==> config.mk <==
export PLATFORM = asap7
export DESIGN_NAME = ram_loader
export DESIGN_NICKNAME = d
export VERILOG_FILES = /design/src/rtl/ram_loader.sv
export SDC_FILE = /design/constraint.sdc
export NUM_CORES = 1
export LEC_CHECK = 0
export BUFFER_PORTS_ARGS = -buffer_cell BUFx2_ASAP7_75t_R
export CORE_ASPECT_RATIO = 0.8
export CORE_MARGIN = 2
export CORE_UTILIZATION = 45
export CORNER = TC
export DETAILED_ROUTE_END_ITERATION = 7
export HOLD_SLACK_MARGIN = 5.0
export SLEW_MARGIN = 20
export SYNTH_ARGS = -nofsm -noshare
export SYNTH_HDL_FRONTEND = slang
export SYNTH_SLANG_ARGS = --single-unit
==> constraint.sdc <==
# times in ps, capacitances in fF
create_clock -name clk -period 420 [get_ports clk]
set_clock_uncertainty 20 [all_clocks]
set_input_delay 84 -clock clk [delete_from_list [all_inputs] [get_ports clk]]
set_output_delay 84 -clock clk [all_outputs]
set_load 2 [all_outputs]
==> src/rtl/ram_loader.sv <==
// ram_loader: front-end for a 16x4 board RAM. Debounces the write and mode
// buttons. In LOAD it writes the switch value at an auto-incrementing address.
// In SCAN it steps the address at a fixed slow rate so contents show on q.
module ram_loader #(
  parameter int unsigned DEB_CYCLES  = 500000,
  parameter int unsigned SCAN_PERIOD = 25000000
) (
  input  logic       clk,
  input  logic       rst,
  input  logic       btn_wr,
  input  logic       btn_mode,
  input  logic [3:0] sw_data,
  output logic [3:0] ram_addr,
  output logic [3:0] ram_data,
  output logic       ram_wr,
  output logic       mode,
  output logic       wrap
);

  localparam int unsigned DW = $clog2(DEB_CYCLES + 1);
  localparam int unsigned SW = $clog2(SCAN_PERIOD);
  localparam logic [DW-1:0] DEB_LAST  = DW'(DEB_CYCLES - 1);
  localparam logic [SW-1:0] SCAN_LAST = SW'(SCAN_PERIOD - 1);

  typedef enum logic [1:0] {
    S_LOAD,
    S_WRITE,
    S_SCAN
  } state_t;

  // Bit 0 is the write button, bit 1 the mode button.
  logic [1:0]    btn;
  logic [1:0]    sync0;
  logic [1:0]    sync1;
  logic [1:0]    level;
  logic [1:0]    level_d;
  logic [1:0]    press;
  logic [DW-1:0] deb_cnt [2];

  logic wr_ev;
  logic mode_ev;

  state_t        state;
  state_t        state_n;
  logic [SW-1:0] scan_cnt;
  logic [SW-1:0] scan_n;
  logic [3:0]    addr_n;
  logic [3:0]    data_n;
  logic          wr_n;
  logic          wrap_n;
  logic          mode_n;

  assign btn     = {btn_mode, btn_wr};
  assign wr_ev   = press[0];
  assign mode_ev = press[1];

  // Synchronize, debounce and edge-detect both buttons.
  always_ff @(posedge clk) begin
    if (rst) begin
      sync0      <= '0;
      sync1      <= '0;
      level      <= '0;
      level_d    <= '0;
      press      <= '0;
      deb_cnt[0] <= '0;
      deb_cnt[1] <= '0;
    end else begin
      sync0   <= btn;
      sync1   <= sync0;
      level_d <= level;
      press   <= level & ~level_d;
      for (int unsigned i = 0; i < 2; i++) begin
        if (sync1[i] == level[i]) begin
          deb_cnt[i] <= '0;
        end else if (deb_cnt[i] == DEB_LAST) begin
          // This edge is the DEB_CYCLES-th consecutive differing sample.
          level[i]   <= sync1[i];
          deb_cnt[i] <= '0;
        end else begin
          deb_cnt[i] <= deb_cnt[i] + DW'(1);
        end
      end
    end
  end

  // State, scan counter and all RAM-facing outputs are registered together.
  always_ff @(posedge clk) begin
    if (rst) begin
      state    <= S_LOAD;
      scan_cnt <= '0;
      ram_addr <= '0;
      ram_data <= '0;
      ram_wr   <= 1'b0;
      mode     <= 1'b0;
      wrap     <= 1'b0;
    end else begin
      state    <= state_n;
      scan_cnt <= scan_n;
      ram_addr <= addr_n;
      ram_data <= data_n;
      ram_wr   <= wr_n;
      mode     <= mode_n;
      wrap     <= wrap_n;
    end
  end

  // Next-state and next-output logic; a mode event always takes priority.
  always_comb begin
    state_n = state;
    scan_n  = scan_cnt;
    addr_n  = ram_addr;
    data_n  = ram_data;
    wr_n    = 1'b0;
    wrap_n  = 1'b0;
    unique case (state)
      S_LOAD: begin
        if (mode_ev) begin
          addr_n  = '0;
          scan_n  = '0;
          state_n = S_SCAN;
        end else if (wr_ev) begin
          data_n  = sw_data;
          wr_n    = 1'b1;
          state_n = S_WRITE;
        end
      end
      S_WRITE: begin
        if (mode_ev) begin
          addr_n  = '0;
          scan_n  = '0;
          state_n = S_SCAN;
        end else begin
          addr_n  = ram_addr + 4'd1;
          wrap_n  = (ram_addr == 4'hF);
          state_n = S_LOAD;
        end
      end
      S_SCAN: begin
        if (mode_ev) begin
          addr_n  = '0;
          state_n = S_LOAD;
        end else if (scan_cnt == SCAN_LAST) begin
          scan_n = '0;
          addr_n = ram_addr + 4'd1;
          wrap_n = (ram_addr == 4'hF);
        end else begin
          scan_n = scan_cnt + SW'(1);
        end
      end
      default: state_n = S_LOAD;
    endcase
    mode_n = (state_n == S_SCAN);
  end

endmodule

---- Yosys cells after proc, flatten, opt, wreduce, memory -nomap -nowiden ----
Memories as Yosys holds them, arrays and structs flattened.
Index checks and enable logic that the tools add are counted.
word-level totals
  word-level logic and storage cells ...... 102
  input port bits ......................... 8
  flip-flop bits (word level) ............. 48
  bits in writable memories ............... 38
  memories ................................ 1
operators by class
  add/sub/neg operators ................... 4
  multiplexer cells ....................... 49
  reductions and logical operators ........ 10
  eq/ne operators ......................... 13
  bitwise gates (word level) .............. 12
memories
  memory   depth  width  rd ports  clocked after memory_dff  write ports  RTL line  text
  deb_cnt  2      19     2         0                         2            38        logic [DW-1:0] deb_cnt [2];
operators with widths
  kind                                           number
  2-to-1 mux 19 bit                              6
  2-to-1 mux 25 bit                              3
  one-hot mux 25 bit (2 select lines)            1
  adder 19 x 1 -> 19 bit, second input constant  2
  equality test 19 bit, second input constant    2
  2-to-1 mux 1 bit                               28
  adder 25 x 1 -> 25 bit, second input constant  1
  equality test 25 bit, second input constant    1
  2-to-1 mux 4 bit                               4
  one-hot mux 4 bit (3 select lines)             1
  AND reduction 3 bit                            3
  2-to-1 mux 2 bit                               4
  OR 1 bit                                       6
  one-hot mux 2 bit (3 select lines)             1
  adder 4 x 1 -> 4 bit, second input constant    1
  equality test 2 bit, second input constant     2
  equality test 4 bit, second input constant     1
  inequality test 2 bit, second input constant   2
  inverter 1 bit                                 4
  AND reduction 2 bit                            2
  inequality test 3 bit, second input constant   1
  nonzero test 3 bit                             1
  OR reduction 3 bit                             1
  AND 2 bit                                      1
  other kinds (8)                                9

---- Depth between registers and ports, before layout ----
Gate-level depths: netlist (run 1).
  word-level depth ........................ 7
  gate-level depth with buffers ........... 8

---- Worst setup path after synthesis (run 1) ----
No wires, ideal clock.
  path kind ............................... register to register
  start point ............................. memory deb_cnt[1][3] in the netlist's numbering
  end point ............................... memory deb_cnt[1][16] in the netlist's numbering
  slack ................................... 70.6 ps
  stages on the path, launching flop included .. 8
  period minus slack after synthesis ...... 349.4 ps
  library setup time ...................... 14.9 ps
  buffers on the path ..................... 2
  required time ........................... 385.1 ps
  data arrival time ....................... 314.4 ps
  cell sequence ........................... DFFHQNx1 > OR5x1 > OR4x1 > BUFx6f > OR5x1 > BUFx3 > XOR2x2 > AND2x4
RTL lines
  what         RTL line
  from (decl)  38

---- Final worst setup path (run 1) ----
  start point ............................. register mode
  end point ............................... output port mode
RTL lines
  what                    RTL line  text
  from (decl)             16        output logic mode,
  from (signal assigned)  102       mode <= mode_n;
No word-level cell between the ends.

==> results_dict.tcl, run 1 <==
set metrics [dict create \
    setup_total_negative_slack_ps 0 \
    grt.total_usage_pct 5.268 \
    htreeDepth 3 \
    syn_nets 474 \
    cp_num_buf_inv 2 \
    crit_type "reg2out" \
    layout.nets 487 \
    crit_chain "INVx1, BUFx2" \
    critical_path.endpoint_type "output pin" \
    postSynthRegisterBits 85 \
    detailed_place_hpwl_um 775.8 \
    grt_max_degree 18 \
    final_setup_violation_count 0 \
    io_pins 19 \
    clock_tree.root_cell "BUFx4" \
    grt_first_pass_wirelength_mm 1.719 \
    hold_wc_path_type "in2reg" \
    clock_pin_transition_on_the_worst_setup_and_hold_timing_paths_ps 26 \
    dieArea_um2 244.3 \
    hold-worst-slack_ps 15.52 \
    crit_arrival_ps 246 \
    clock_tree_buffer_depth 2 \
    synth.yosys.warnings 1 \
    fmax_mhz 2860 \
    core-area_um2 128.9 \
    critical_path.max_fanout 10 \
    netlist_instances 466 \
    placement_rows 37 \
    finalHoldViolCount 0 \
    drtIter0Drc 63 \
    n_antenna_cell 0 \
    detail_route.first_pass.iterations 4 \
    gp_congestion 0.5407 \
    drt-wirelength-per-cell_um 1.887 \
    p_per_area_nw_per_um2 6526 \
    timing_worst_slew_pin_value_ps 103.5 \
    critPathTopFamily "buffers and inverters" \
    timing_max_transition_violations_final 0 \
    syn_area_um2 60.70 \
    number_of_buffers_added_on_ports 18 \
    rsz0062_at_grt "no" \
    synth.avg_cell_area_um2 0.1303 \
    min_period_ps 349.6 \
    post_cts_resized 0 \
    status "finished clean" \
    grt_pass1_vias 3716 \
    cellLeakagePower_nw 58.94 \
    drive_gt1_share_pct 24.02 \
    die_h_um 14.39 \
    drc_violations 0 \
    cts_tree "built" \
    route.final.wire_length_mm 1.051 \
    worst_path_max_delay_cell "DFFHQNx1" \
    maxCapViolCount 0 \
    drt.antenna.violating_nets 0 \
    relSlewSlack_pct 67.67 \
    synth.lib_cells_used.distinct 31 \
    max-vdd-ir-drop_uv 1965 \
    cts.hold.buffers_added 0 \
    cts_made_buffers 9 \
    synthToLayoutAreaGrowth_pct 7.302 \
    synth.yosys.seq_area_share_pct 40.84 \
    cpPeakStageDelay_ps 80 \
    detail_route.vias_per_cell 7.235 \
    cts_setup_buffers 0 \
    crit_required_ps 316 \
    die-width_um 16.98 \
    start_util_pct 47.08 \
    clkSinkCount 85 \
    start_kind "flip-flop" \
    clk-insertion-delay-late_ps 65 \
    vias 4030 \
    global_route.overflow_total 0 \
    finalCritPeriodShare_pct 83.25 \
]
[flip-flops by register name, indices dropped and copies added, names as in the netlist]
signal	flops
sync1	2
sync0	2
level	2
press	2
scan_cnt	25
wrap	1
ram_data	4
mode	1
ram_addr	4
state	1
deb_cnt	38
ram_wr	1
level_d	2
[metal layers]
layer / vias up / wire [um] / track usage [%] / share of wire, %
M1: 1658 / - / - / -
M2: 2198 / 491 / 13.16 / 47
M3: 161 / 469 / 9.591 / 45
M4: 13 / 80 / 1.955 / 7.6
M5: 0 / 10 / 1.036 / 0.95
M6: 0 / 0 / 0 / 0
M7: - / 0 / 0 / 0
[area by class of cell]
type                       instances  area, um2
clock buffer                      12      1.910
inverter                          50      2.187
sequential                        85      24.79
multi-input combinational        311      32.16
timing repair buffer              22      1.662
fill                             662      63.80
clock inverter                     3     0.2624
tap                               74      2.158
[layout by cell type (no fill, tap or decap), drive strengths merged, types with 2 or more instances in the layout]
master	count
DFFHQN	85
INV	53
AND3	46
NAND2	37
BUF	34
OR3	29
OR4	25
NOR2	24
AND4	19
AND2	19
OA211	16
OAI21	12
OR2	12
AO21	12
XNOR2	11
OR5	10
XOR2	7
OA21	7
AND5	5
NOR3	5
AOI21	5
AO211	4
AO221	2
[cell families (layout without fill, tap and decap cells)]
| logic type | Yosys count | after routing | share of synthesized area [%] |
|---|---|---|---|
| simple gates | 232 | 232 | 36.06 |
| flops | 85 | 85 | 40.84 |
| compound gates | 61 | 61 | 12.18 |
| buf+inv | 70 | 87 | 6.173 |
| xor+xnor | 18 | 18 | 4.756 |
[path summary, 6_finish.rpt]
kind,start,to,slack (ps),depth (start not counted)
worst min register to register,sync0[0],sync1[0],25,1
worst max register to register,scan_cnt[20],scan_cnt[14],72,5
worst min-delay path,btn_wr,sync0[0],16,2
worst max-delay path,mode,mode,70,2
[cell usage after synthesis (all sizes together)]
cell / count / area, um2
NAND2: 37 / 3.237
NOR3: 5 / 0.8019
XOR2: 7 / 1.123
AND5: 5 / 0.5832
OR2: 12 / 1.050
OAI21: 12 / 1.400
AO31: 1 / 0.2333
OA211: 16 / 1.866
AO21: 12 / 1.050
NOR2: 24 / 2.100
AND2: 19 / 1.720
DFFHQN: 85 / 24.79
OA21: 7 / 0.7144
OR4: 25 / 2.552
OR3: 29 / 2.537
AO221: 2 / 0.2916
AND4: 19 / 1.939
AOI211: 1 / 0.1750
NAND3: 1 / 0.1604
XNOR2: 11 / 1.764
BUF: 20 / 1.560
AOI21: 5 / 0.5832
AO211: 4 / 0.9331
INV: 50 / 2.187
AND3: 46 / 4.039
OR5: 10 / 1.166
OA22: 1 / 0.1458
[power breakdown]
group | internal [mW] | switching [mW] | total [mW] | leakage, nW
combinational | 0.00272 | 0.00458 | 0.00733 | 37.4
clock | 0.0939 | 0.0850 | 0.179 | 2.95
sequential | 0.238 | 0.000549 | 0.239 | 18.6
[per-stage QoR]
| stage | area (um2) | setup slack (ps) | std cells | power [mW] | util, % |
|---|---|---|---|---|---|
| 2_1_floorplan | 60.70 | 70.64 | 466 | 0.2549 | - |
| 3_3_place_gp | 62.96 | 79.52 | 542 | 0.2567 | 48.83 |
| 3_5_place_dp | 62.96 | 75.23 | 542 | 0.2567 | 48.83 |
| 4_1_cts | 65.13 | 67.12 | 557 | 0.4281 | 50.51 |
| 5_1_grt | 65.13 | 57.53 | 557 | 0.4349 | 50.51 |
| 6_report | 65.13 | 70.36 | 557 | 0.4251 | 50.51 |
(Power assumes the default switching activity.)
==> run 2, diff against run 1 <==
- clock period: 420 -> 350 ps (I/O delays scaled with it)
==> run 2 against run 1 <==
  * Die area stayed put
  * Largest power group unchanged
  * Global-route usage is 0.22 points higher
  * Cell area is 3.2% higher
  * Critical path depth is 3 higher
  * Final cell count is 5.4% higher
==> results_dict.tcl, run 2 (synthesis gave the netlist of run 1 again) <==
set metrics [dict create \
    clock_tree_buffer_depth 2 \
    crit-reg2reg-capture "deb_cnt[0][18]" \
    crit_chain "OR5x1, OR4x1, OR3x1, XOR2x2, AND2x2" \
    hold_wc_path_type "in2reg" \
    dp_worst_setup_slack_ps 18.81 \
    post-route-cell-area_um2 67.24 \
    maxCapViolCount 0 \
    grt_first_pass_wirelength_mm 1.769 \
    synthToLayoutAreaGrowth_pct 10.78 \
    max-vdd-ir-drop_uv 2217 \
    hold-worst-slack_ps 9.052 \
    timing.reg2reg.worst_path_depth 5 \
    drc_violations 0 \
    gp_congestion 0.5414 \
    dieArea_um2 244.3 \
    clkSinkCount 85 \
    relSlewSlack_pct 69.89 \
    whs_path_depth 2 \
    detail_route.first_pass.iterations 3 \
    cp_num_buf_inv 0 \
    crit_type "reg2reg" \
    grt.total_usage_pct 5.491 \
    m4_wirelength_um 82 \
    most_frequent_standard_cell_in_the_layout_excluding_fill_and_tap_cells "DFFHQNx1" \
    placement_rows 37 \
    cellLeakagePower_nw 63.90 \
    critical_path.endpoint_type "flip-flop" \
    place_area_um2 65.41 \
    grt_pass1_vias 3754 \
    number_of_buffers_added_on_ports 18 \
    fillers 662 \
    core-area_um2 128.9 \
    r2r_slack_ps 16 \
    worst_path_max_delay_cell "OR5x1" \
    final-instance-count-excl-fill 587 \
    cts_tree "built" \
    hold-path-endpoint "sync1[0]" \
    worstHoldStart "rst" \
    detailed_place_hpwl_um 798.2 \
    rsz0062_at_grt "no" \
    critical_path.max_fanout 9 \
    min_period_ps 333.8 \
    netSwitchingPower_mw 0.1024 \
    final.setup.worst_slack_ps 16.18 \
    detail_route.vias_per_cell 7.041 \
    cpPeakStageDelay_ps 70 \
    most_frequent_cells_in_the_layout "85 x DFFHQNx1, 50 x INVx1, 45 x AND3x1" \
    status "finished clean" \
    crit_required_ps 384 \
    start_kind "flip-flop" \
    clock_pin_transition_on_the_worst_setup_and_hold_timing_paths_ps 27 \
    htreeDepth 3 \
    max_flop_register "deb_cnt" \
    route.final.wire_length_mm 1.080 \
    finalHoldViolCount 0 \
    power_frac_seq_pct 60.5 \
    p_int_mw 0.3711 \
    cts_made_buffers 9 \
    wl_m3_um 468 \
    fmax_mhz 2996 \
    vias 4133 \
    p_per_area_nw_per_um2 7043 \
    netSwitchingFraction_pct 21.63 \
    setup_total_negative_slack_ps 0 \
    layout.core_utilization_pct 52.15 \
    critPathTopFamily "simple AND/OR/NAND/NOR gates" \
    io_pins 19 \
    clock_tree.root_cell "BUFx4" \
    wirelength_m2_um 516 \
    global_route.overflow_total 0 \
    largest_registers "deb_cnt (38), scan_cnt (25)" \
    layout.nets 517 \
    final_setup_violation_count 0 \
    drtIter0Drc 106 \
    timing_max_transition_violations_final 0 \
    finalCritPeriodShare_pct 95.38 \
    dpl.cell_count 570 \
    die_h_um 14.39 \
    crit_arrival_ps 368 \
    drive_gt1_share_pct 28.46 \
    grt_max_degree 20 \
    number_of_flip_flops_in_the_largest_register 38 \
    combPwrFrac_pct 2.1 \
    start_util_pct 47.08 \
    drt-wirelength-per-cell_um 1.840 \
    timing_worst_slew_pin_value_ps 96.37 \
    die-width_um 16.98 \
    drt.antenna.violating_nets 0 \
    power_frac_clock_pct 37.4 \
    n_antenna_cell 0 \
    report.power.total_mw 0.4736 \
    clk-insertion-delay-late_ps 66 \
    timing.rr.start "deb_cnt[0][2]" \
]
## run 2: routing by layer
metal | vias to the layer above | track usage [%] | share of wire [%]
M2 | 2239 | 14.19 | 48
M1 | 1718 | - | -
M4 | 15 | 2.116 | 7.6
M3 | 161 | 9.396 | 43
M6 | 0 | 0 | 0
M5 | 0 | 1.283 | 1.3
M7 | - | 0 | 0
## run 2: worst max path at each step
stage	start	to	cells past startpoint
final	deb_cnt[0][2]	deb_cnt[0][18]	5
after global routing	deb_cnt[0][2]	deb_cnt[0][18]	5
after CTS	deb_cnt[0][2]	deb_cnt[0][18]	5
after detailed placement	deb_cnt[0][2]	deb_cnt[0][18]	5
after global placement	deb_cnt[0][2]	deb_cnt[0][18]	5
after floorplan	deb_cnt[1][3]	deb_cnt[1][16]	7
## run 2: power groups by stage
stage               Combinational [mW]  Sequential [mW]  Clock [mW]
CTS                             0.0100            0.287       0.182
finish                         0.00992            0.287       0.177
global placement               0.00966            0.299           0
floorplan                      0.00676            0.299           0
detailed placement             0.00964            0.299           0
global route                    0.0105            0.286       0.190
## run 2: final cells by class
type | instances | area [um2] | share of cell area, %
multi-input cells | 311 | 32.16 | 47.83
flip-flops and latches | 85 | 24.79 | 36.86
repair buffers | 52 | 4.257 | 6.331
inverters | 50 | 2.187 | 3.252
well taps | 74 | 2.158 | 3.209
clock buffers | 13 | 1.516 | 2.255
clock inverters | 2 | 0.1750 | 0.2602
## run 2: repair_timing
action                                  in CTS  in global routing
hold buffers                                 2                  0
endpoints found under the setup margin       0                  0
setup buffers                                0                  0
gates resized for setup                      0                  0
hold endpoints to repair                     2                  0
## run 2: worst register-to-register path, delay by kind of cell (launching register included)
family                    cells  stage delay (ps)
and+or+nand+nor               4              202
DFF                           1               64
xor gates and xnor gates      1               35
==> run 3, diff against run 2 <==
- RECOVER_POWER: default -> 25
==> run 3 against run 2 <==
  * Combinational power decreased by 1%
  * Critical path depth unchanged
  * Largest power group unchanged
  * Count of clock-buffer cells in the layout unchanged
  * Sequential cell count unchanged
==> results_dict.tcl, run 3 (synthesis gave the netlist of run 1 again) <==
set metrics [dict create \
    finalCritPeriodShare_pct 95.38 \
    detail_route.vias_per_cell 7.039 \
    most_frequent_cells_in_the_layout "85 x DFFHQNx1, 50 x INVx1, 45 x AND3x1" \
    core-area_um2 128.9 \
    cpPeakStageDelay_ps 70 \
    timing.rr.start "deb_cnt[0][2]" \
    fillers 663 \
    levels_on_crit_path 5 \
    gp_congestion 0.5414 \
    grt_pass1_vias 3754 \
    crit_arrival_ps 368 \
    timing.reg2reg.worst_path_depth 5 \
    die-width_um 16.98 \
    drive_gt1_share_pct 28.46 \
    p_per_area_nw_per_um2 7047 \
    crit_type "reg2reg" \
    synthToLayoutAreaGrowth_pct 10.69 \
    maxCapViolCount 0 \
    max_flop_register "deb_cnt" \
    rsz0062_at_grt "no" \
    route.final.wire_length_mm 1.081 \
    most_frequent_standard_cell_in_the_layout_excluding_fill_and_tap_cells "DFFHQNx1" \
    clk-insertion-delay-late_ps 66 \
    dieArea_um2 244.3 \
    clock_pin_transition_on_the_worst_setup_and_hold_timing_paths_ps 27 \
    cellLeakagePower_nw 63.67 \
    multiInputGateArea_um2 32.16 \
    post-route-cell-area_um2 67.18 \
    finalHoldViolCount 0 \
    vias 4132 \
    grt.total_usage_pct 5.491 \
    number_of_buffers_added_on_ports 18 \
    timing_worst_slew_pin_value_ps 96.37 \
    placement_rows 37 \
    clock_tree_buffer_depth 2 \
    relSlewSlack_pct 69.89 \
    drt.antenna.violating_nets 0 \
    cts_tree "built" \
    die_h_um 14.39 \
    dp_worst_setup_slack_ps 18.81 \
    drtIter0Drc 106 \
    start_kind "flip-flop" \
    status "finished clean" \
    grt_max_degree 20 \
    number_of_flip_flops_in_the_largest_register 38 \
    global_route.overflow_total 0 \
    r2r_slack_ps 16 \
    max-vdd-ir-drop_uv 2217 \
    grt_first_pass_wirelength_mm 1.769 \
    worst_path_max_delay_cell "OR5x1" \
    clock_tree.root_cell "BUFx4" \
    drc_violations 0 \
    critical_path.max_fanout 9 \
    final.setup.worst_slack_ps 16.18 \
    final_setup_violation_count 0 \
    crit_path_start "deb_cnt[0][2]" \
    layout.nets 517 \
    detailed_place_hpwl_um 798.2 \
    crit_end "deb_cnt[0][18]" \
    fmax_mhz 2996 \
    place_area_um2 65.41 \
    final-instance-count-excl-fill 587 \
    register_area_um2 24.79 \
    clkSinkCount 85 \
    crit_chain "OR5x1, OR4x1, OR3x1, XOR2x2, AND2x2" \
    n_antenna_cell 0 \
    timing_max_transition_violations_final 0 \
    cp_num_buf_inv 0 \
    setup_total_negative_slack_ps 0 \
    largest_registers "deb_cnt (38), scan_cnt (25)" \
    cts_made_buffers 9 \
    drt-wirelength-per-cell_um 1.842 \
    io_pins 19 \
    htreeDepth 3 \
    start_util_pct 47.08 \
    crit-reg2reg-capture "deb_cnt[0][18]" \
    hold_wc_path_type "in2reg" \
    critPathTopFamily "simple AND/OR/NAND/NOR gates" \
    crit_required_ps 384 \
    dpl.cell_count 570 \
    min_period_ps 333.8 \
    detail_route.first_pass.iterations 3 \
    critical_path.endpoint_type "flip-flop" \
]
run 3: worst register-to-register path, stage delays in order, from the launching register on:
cell	delay, ps
DFFHQNx1	64
OR5x1	70
OR4x1	69
OR3x1	45
XOR2x2	35
AND2x2	19
run 3: cell type report:
class | count | share of cell area [%]
Multi-Input combinational cell | 311 | 47.87
Sequential cell | 85 | 36.89
Timing Repair Buffer | 52 | 6.250
Inverter | 50 | 3.255
Tap cell | 74 | 3.212
Clock buffer | 13 | 2.257
Clock inverter | 2 | 0.2604
run 3: per-layer routing:
| metal | track usage, % | share of wire, % | wire [um] |
|---|---|---|---|
| M7 | 0 | 0 | 0 |
| M6 | 0 | 0 | 0 |
| M5 | 1.283 | 1.3 | 14 |
| M4 | 2.116 | 7.6 | 82 |
| M3 | 9.396 | 43 | 468 |
| M2 | 14.19 | 48 | 516 |
run 3: through the flow:
stage	hold WS (ps)	total power, mW	utilization, %
6_report	9.044	0.4734	52.11
5_1_grt	5.475	0.4869	52.11
4_1_cts	6.966	0.4782	52.15
3_5_place_dp	29.26	0.3086	50.73
3_3_place_gp	29.19	0.3087	50.73
2_1_floorplan	28.86	0.3059	-
run 3: what timing repair did:
item | in CTS | in global routing
resized for setup | 0 | 0
setup buffers | 0 | 0
hold buffers | 2 | 0
endpoints found under the hold margin | 2 | 0
run 3: worst min path at each step:
| stage | start | endpoint | slack [ps] | cells past startpoint |
|---|---|---|---|---|
| after floorplan | sync0[0] | sync1[0] | 29 | 1 |
| after global placement | sync0[0] | sync1[0] | 29 | 1 |
| after detailed placement | sync0[1] | sync1[1] | 29 | 1 |
| after CTS | rst | sync1[0] | 7 | 2 |
| after global routing | rst | sync1[0] | 5 | 2 |
| final | rst | sync1[0] | 9 | 2 |
run 3: power breakdown:
part	total (mW)	switching, mW	internal, mW
clock	0.177	0.0961	0.0811
combinational	0.00978	0.00588	0.00385
sequential	0.287	0.000456	0.286
total	0.473	0.102	0.371
